==> src/rtl/stack_ctrl_if.sv <==
// Command handshake between the stack datapath sequencer and stack_ctrl.
// The master presents a command; the slave (stack_ctrl) signals readiness.
interface stack_ctrl_if #(
  parameter int CW = 4
);
  logic          cmd_valid;
  logic [1:0]    cmd_op;
  logic [CW-1:0] load_count;
  logic          cmd_ready;

  modport master (
    output cmd_valid,
    output cmd_op,
    output load_count,
    input  cmd_ready
  );

  modport slave (
    input  cmd_valid,
    input  cmd_op,
    input  load_count,
    output cmd_ready
  );
endinterface

==> src/rtl/stack_ctrl.sv <==
// Sequencing controller for a stack built from parallel-load shift registers.
// Flushes the non-resettable slice array after reset, then accepts
// push/pop/load commands one at a time, tracks depth and flags errors.
// The op encoding equals the slice sel encoding (01 load, 10 shl, 11 shr),
// so during EXEC the latched op drives sel directly.
module stack_ctrl #(
  parameter int DEPTH = 8,
  parameter int CW    = 4
) (
  input  logic          clk,
  input  logic          rst,
  stack_ctrl_if.slave   cmd,
  output logic          sel1,
  output logic          sel0,
  output logic          ILeft,
  output logic          IRight,
  output logic [CW-1:0] count,
  output logic          full,
  output logic          empty,
  output logic          err
);

  localparam logic [CW-1:0] DEPTH_C = CW'(DEPTH);
  localparam logic [CW-1:0] FL_INIT = CW'(DEPTH - 1);

  typedef enum logic [1:0] {
    OP_NOP  = 2'b00,
    OP_LOAD = 2'b01,
    OP_PUSH = 2'b10,
    OP_POP  = 2'b11
  } op_t;

  typedef enum logic [1:0] {
    S_INIT = 2'b00,
    S_IDLE = 2'b01,
    S_EXEC = 2'b10
  } state_t;

  state_t        state_q, state_d;
  op_t           op_q, op_d;
  op_t           op_in;
  logic [CW-1:0] load_q, load_d;
  logic [CW-1:0] fl_q, fl_d;
  logic [CW-1:0] count_q, count_d;
  logic          err_q, err_d;
  logic          ready_c;
  logic [1:0]    sel_c;

  assign op_in = op_t'(cmd.cmd_op);

  // Next-state, counter updates, and output decode from registered state.
  always_comb begin
    // NOTE: every variable gets a default first so no path leaves one unassigned,
    // which would infer a latch.
    state_d = state_q;
    op_d    = op_q;
    load_d  = load_q;
    fl_d    = fl_q;
    count_d = count_q;
    err_d   = 1'b0;
    ready_c = 1'b0;
    sel_c   = 2'b00;

    case (state_q)
      S_INIT: begin
        // Shift right with zero fill clears the uninitialised slice bits.
        sel_c = 2'b11;
        if (fl_q == '0) state_d = S_IDLE;
        else            fl_d    = fl_q - 1'b1;
      end

      S_IDLE: begin
        ready_c = 1'b1;
        if (cmd.cmd_valid) begin
          case (op_in)
            OP_PUSH: begin
              if (full) err_d = 1'b1;
              else begin
                op_d    = OP_PUSH;
                state_d = S_EXEC;
              end
            end
            OP_POP: begin
              if (empty) err_d = 1'b1;
              else begin
                op_d    = OP_POP;
                state_d = S_EXEC;
              end
            end
            OP_LOAD: begin
              if (cmd.load_count > DEPTH_C) err_d = 1'b1;
              else begin
                op_d    = OP_LOAD;
                load_d  = cmd.load_count;
                state_d = S_EXEC;
              end
            end
            default: ;  // nop: accepted, no effect
          endcase
        end
      end

      S_EXEC: begin
        sel_c   = op_q;
        state_d = S_IDLE;
        case (op_q)
          OP_PUSH: count_d = count_q + 1'b1;
          OP_POP:  count_d = count_q - 1'b1;
          OP_LOAD: count_d = load_q;
          default: ;
        endcase
      end

      default: state_d = S_INIT;
    endcase
  end

  // State and datapath registers with synchronous reset.
  always_ff @(posedge clk) begin
    // NOTE: sequential state uses non-blocking assignments so every register
    // samples the pre-edge values regardless of statement order.
    if (rst) begin
      state_q <= S_INIT;
      op_q    <= OP_NOP;
      load_q  <= '0;
      fl_q    <= FL_INIT;
      count_q <= '0;
      err_q   <= 1'b0;
    end else begin
      state_q <= state_d;
      op_q    <= op_d;
      load_q  <= load_d;
      fl_q    <= fl_d;
      count_q <= count_d;
      err_q   <= err_d;
    end
  end

  assign cmd.cmd_ready = ready_c;
  assign sel1          = sel_c[1];
  assign sel0          = sel_c[0];
  assign ILeft         = 1'b0;
  assign IRight        = 1'b0;
  assign count         = count_q;
  assign full          = (count_q == DEPTH_C);
  assign empty         = (count_q == '0);
  assign err           = err_q;

endmodule
==> src/flat_wrapper.sv <==
// flat-port wrapper written by rule: the top's interface ports become plain ports
module stack_ctrl_flat 
#(
  parameter int DEPTH = 8,
  parameter int CW    = 4
)
  (clk, rst, sel1, sel0, ILeft, IRight, count, full, empty, err, cmd_cmd_valid, cmd_cmd_op, cmd_load_count, cmd_cmd_ready);
  stack_ctrl_if #(.CW(CW)) cmd_i ();
  input  logic clk;
  input  logic rst;
  output logic sel1;
  output logic sel0;
  output logic ILeft;
  output logic IRight;
  output logic [CW-1:0] count;
  output logic full;
  output logic empty;
  output logic err;
  input wire logic [$bits(cmd_i.cmd_valid)-1:0] cmd_cmd_valid;
  input wire logic [$bits(cmd_i.cmd_op)-1:0] cmd_cmd_op;
  input wire logic [$bits(cmd_i.load_count)-1:0] cmd_load_count;
  output wire logic [$bits(cmd_i.cmd_ready)-1:0] cmd_cmd_ready;
  assign cmd_i.cmd_valid = cmd_cmd_valid;
  assign cmd_i.cmd_op = cmd_cmd_op;
  assign cmd_i.load_count = cmd_load_count;
  assign cmd_cmd_ready = cmd_i.cmd_ready;
  stack_ctrl #(.DEPTH(DEPTH), .CW(CW)) u_core (.clk(clk), .rst(rst), .cmd(cmd_i), .sel1(sel1), .sel0(sel0), .ILeft(ILeft), .IRight(IRight), .count(count), .full(full), .empty(empty), .err(err));
endmodule
==> config.mk <==
export PLATFORM = asap7
export DESIGN_NAME = stack_ctrl_flat
export DESIGN_NICKNAME = d
export VERILOG_FILES = /design/src/rtl/stack_ctrl_if.sv /design/src/rtl/stack_ctrl.sv /design/src/flat_wrapper.sv
export SDC_FILE = /design/constraint.sdc
export NUM_CORES = 1
export LEC_CHECK = 0
export ABC_CLOCK_PERIOD_IN_PS = 340
export BUFFER_PORTS_ARGS = -buffer_cell BUFx2_ASAP7_75t_R
export CORE_MARGIN = 1
export CORE_UTILIZATION = 50
export CORNER = TC
export CTS_CLUSTER_SIZE = 28
export DETAILED_ROUTE_END_ITERATION = 12
export PLACE_DENSITY_LB_ADDON = 0.3
export SLEW_MARGIN = 20
export SYNTH_ARGS = -nofsm -noshare
export SYNTH_HDL_FRONTEND = slang
export SYNTH_SLANG_ARGS = --single-unit
==> constraint.sdc <==
# times in ps, capacitances in fF
create_clock -name clk -period 340 [get_ports clk]
set_input_delay 34 -clock clk [delete_from_list [all_inputs] [get_ports clk]]
set_output_delay 34 -clock clk [all_outputs]
set_load 2 [all_outputs]
==> impl_summary.txt <==
----------------------------------------------------
[Run status]
  Status ... finished clean

[Logic synthesis]
  Average footprint of a synthesized cell ... 0.129 um^2
  Share of the yosys chip area belonging to registers ... 33.8%
  Mapped Area ... 14.7 um^2
  Synthesis warning total ... 1
  Post-synthesis sequential element count ... 17
  Synthesized netlist cell count ... 114
  Number of distinct standard cells referenced by the synthesized netlist ... 30

[Worst setup path]
  Ordered cell list for the critical path ... OR2x2, INVx1, FAx1, XOR2x2, NAND2x1, OA21x2, OA211x2, AOI211x1
  Arr. time, crit path ... 316 ps
  Critical Path Start ... u_core.op_q[0]
  Critical Path Sink Type ... register
  Startpoint of the worst register-to-register path ... u_core.op_q[0]
  Combined buffer and inverter count along the critical path ... 1
  Delay-heaviest family, CP ... flip-flops
  Classification of the worst setup path ... reg -> reg
  Critical Path RT ... 373 ps
  Biggest cell delay along the critical path ... 79 ps
  CP max stage cell ... DFFHQNx1_ASAP7_75t_R
  Startpoint Class ... register
  Max FO, Critical Path ... 7

[Placement]
  Dpl cells ... 168
  Final HPWL DP ... 200 um
  Gpl congestion ... 0.531
  IO Port Bufs ... 18

[Clock tree]
  Clock Root Buffer ... BUFx2_ASAP7_75t_R
  Maximum root-to-sink buffer count ... 2
  Post-CTS sizing ... 0
  Hold-fix buffer count after cts ... 0
  CTS tree ... built
  Level count of the clock H-tree ... 1
  Clock-pin slew on the worst setup and hold paths ... 30 ps
  Number of buffers created by CTS ... 3
  Number of sinks on the clock net ... 17
  Worst-skew pair later-pin latency ... 44 ps
  Buffers inserted during post-CTS setup optimization ... 0

[Pwr]
  Post-route total power ... 0.103 mW
  Worst vdd rail ir drop ... 3670 uV
  Leakage ... 16.0 nW
  Cell Pwr Density ... 6010 nW/um^2

[Detailed routing]
  Residual DRC ... 0
  DR vias ... 1,043
  Number of nets with antenna violations after routing ... 0
  Length of routed wiring on M2 ... 104 um
  Vias/cell ... 6.06
  Mean routed wirelength per cell ... 1.44 um
  Count of routing violations after the opening detailed-route iteration ... 68
  Total length of routed M3 wires ... 113 um
  Drt first pass iters ... 3
  WL final ... 248 um
  Wire length on M4 ... 25 um

[Die]
  Area of the die ... 55.0 um^2
  Starting density of the core ... 53.5%
  Standard cell core area ... 27.4 um^2
  Top Ports ... 21
  Number of rows in the core area ... 19
  Die Height ... 7.42 um
  Die width ... 7.42 um

[Timing]
  Pin slew with the least headroom to its limit ... 71.5 ps
  Share of the cycle needed by the critical path after routing ... 83.3%
  RSZ-0062 raised after global routing ... no
  Worst slew margin ... 77.7%
  Final critical delay including setup and external delays ... 283 ps
  Achievable clock frequency ... 3530 MHz
  Worst Clk Skew ... 3.38 ps
  Setup-failing EPs final ... 0
  Number of failing hold endpoints at the final stage ... 0
  Final-layout setup total negative slack ... 0 ps
  Pins over their slew limit ... 0

[Run]
  Max-capacitance violation count ... 0

[Layout]
  Area overhead of the layout relative to synthesis ... 16.4%
  Number of standard cells in the final layout excluding fillers ... 172
  Total of fill cells in the finished design ... 147
  Number of nets in the layout ... 145
  Share of layout cells above drive strength 1 ... 39.6%
  Ant diodes ... 0
  End-of-flow core utilization ... 62.3%

[Global routing]
  Overall Global Routing Usage ... 5.75%
  Wire length of the first global-routing pass ... 432 um
  Vias in the first global route ... 1,003
  Aggregate global routing overflow ... 0
  Pin count of the biggest net entering global routing ... 11

[Min path]
  Hold Crit Start ... cmd_cmd_valid
  Hold/Removal Path Class ... in -> reg

----------------------------------------------------
==> worst reg2reg max path: cells and delay by family (launching register included) <==
| family | cells | stage delay, ps |
|---|---|---|
| buf+inv | 1 | 14 |
| flops | 1 | 79 |
| compound gates | 3 | 68 |
| fa+ha+maj | 1 | 21 |
| simple gates | 2 | 47 |
| xor+xnor | 1 | 42 |
==> registers in the layout, indices dropped and copies added (netlist names) <==
register / cells
u_core.op_q: 2
u_core.load_q: 4
u_core.err: 1
u_core.fl_q: 4
u_core.count: 4
u_core.state_q: 2
==> final cells by class <==
| cell class | instances | area [um^2] | share of cell area [%] |
|---|---|---|---|
| clock buffers | 4 | 0.292 | 1.71 |
| inverters | 18 | 0.875 | 5.12 |
| multi-input cells | 74 | 8.37 | 49.0 |
| flip-flops and latches | 17 | 4.96 | 29.0 |
| well taps | 38 | 1.11 | 6.48 |
| tie cells | 2 | 0.0875 | 0.512 |
| repair buffers | 19 | 1.40 | 8.19 |
==> cells in the mapped netlist <==
cell / n / area, um^2
DFFHQNx1_ASAP7_75t_R: 17 / 4.96
INVx1_ASAP7_75t_R: 14 / 0.612
NAND2x1_ASAP7_75t_R: 12 / 1.05
OA211x2_ASAP7_75t_R: 8 / 0.933
AOI211x1_ASAP7_75t_R: 6 / 1.05
AND3x1_ASAP7_75t_R: 5 / 0.437
AO21x1_ASAP7_75t_R: 5 / 0.437
OA21x2_ASAP7_75t_R: 5 / 0.510
AND4x1_ASAP7_75t_R: 4 / 0.408
OR3x1_ASAP7_75t_R: 4 / 0.350
AND2x2_ASAP7_75t_R: 3 / 0.262
AOI21x1_ASAP7_75t_R: 3 / 0.350
INVx2_ASAP7_75t_R: 3 / 0.175
OA22x2_ASAP7_75t_R: 3 / 0.437
BUFx2_ASAP7_75t_R: 2 / 0.146
BUFx6f_ASAP7_75t_R: 2 / 0.292
NAND3x1_ASAP7_75t_R: 2 / 0.321
OAI21x1_ASAP7_75t_R: 2 / 0.233
OR2x2_ASAP7_75t_R: 2 / 0.175
XOR2x2_ASAP7_75t_R: 2 / 0.321
AO21x2_ASAP7_75t_R: 1 / 0.102
AO32x1_ASAP7_75t_R: 1 / 0.117
AO32x2_ASAP7_75t_R: 1 / 0.131
FAx1_ASAP7_75t_R: 1 / 0.204
INVx4_ASAP7_75t_R: 1 / 0.0875
NOR2x1_ASAP7_75t_R: 1 / 0.0875
OR5x1_ASAP7_75t_R: 1 / 0.117
TIELOx1_ASAP7_75t_R: 1 / 0.0437
XNOR2x1_ASAP7_75t_R: 1 / 0.175
XNOR2x2_ASAP7_75t_R: 1 / 0.160
==> power by group <==
group	internal, mW	switching (mW)	leakage (nW)
clock network	0.0120	0.0180	0.273
registers	0.0604	0.00119	3.72
logic	0.00494	0.00615	12.0
total	0.0774	0.0254	16.0
==> logic make-up (layout without fill, tap and decap cells) <==
| group | Yosys count | in the layout | synth area share, % |
|---|---|---|---|
| fa+ha+maj | 1 | 1 | 1.39 |
| buf+inv | 22 | 41 | 8.94 |
| flops | 17 | 17 | 33.8 |
| other cells | 1 | 2 | 0.298 |
| xor+xnor | 4 | 4 | 4.47 |
| simple gates | 34 | 34 | 21.8 |
| compound gates | 35 | 35 | 29.3 |
==> metal layers <==
layer	global-route usage [%]	vias to the layer above	part of all wire, %
M1	-	431	-
M3	10.3	48	46
M5	1.55	0	2.0
M2	13.5	554	42
M4	2.90	10	10
M6	0	0	0
M7	0	-	0
==> metrics by stage <==
| stage | cell area, um^2 | hold WS (ps) | setup slack, ps |
|---|---|---|---|
| CTS | 17.1 | 9.95 | 58.3 |
| global placement | 16.8 | 51.5 | 67.3 |
| global route | 17.1 | 9.37 | 46.9 |
| floorplan | 14.7 | 36.1 | 68.4 |
| finish | 17.1 | 10.4 | 56.9 |
| detailed placement | 16.8 | 52.0 | 58.2 |
==> placed cells by master (no fill, tap or decap) <==
cell                  instances
BUFx2_ASAP7_75t_R            22
AND4x1_ASAP7_75t_R            4
AO32x2_ASAP7_75t_R            1
NAND3x1_ASAP7_75t_R           2
INVx4_ASAP7_75t_R             1
OR2x2_ASAP7_75t_R             2
NOR2x1_ASAP7_75t_R            1
OA22x2_ASAP7_75t_R            3
INVx2_ASAP7_75t_R             3
DFFHQNx1_ASAP7_75t_R         17
XOR2x2_ASAP7_75t_R            2
OA21x2_ASAP7_75t_R            5
INVx1_ASAP7_75t_R            14
OAI21x1_ASAP7_75t_R           2
NAND2x1_ASAP7_75t_R          12
FAx1_ASAP7_75t_R              1
AOI21x1_ASAP7_75t_R           3
OR3x1_ASAP7_75t_R             4
XNOR2x2_ASAP7_75t_R           1
AOI211x1_ASAP7_75t_R          6
AO32x1_ASAP7_75t_R            1
AND2x2_ASAP7_75t_R            3
AND3x1_ASAP7_75t_R            5
OA211x2_ASAP7_75t_R           8
AO21x1_ASAP7_75t_R            5
AO21x2_ASAP7_75t_R            1
OR5x1_ASAP7_75t_R             1
XNOR2x1_ASAP7_75t_R           1
TIELOx1_ASAP7_75t_R           2
BUFx3_ASAP7_75t_R             1
==> worst paths after layout <==
check | cells after the start | slack (ps) | end
min | 2 | 10 | u_core.err
max | 8 | 57 | u_core.count[2]
max reg2reg | 8 | 57 | u_core.count[2]
min reg2reg | 1 | 51 | u_core.fl_q[2]
No activity file was read; power rests on OpenSTA's default activity.
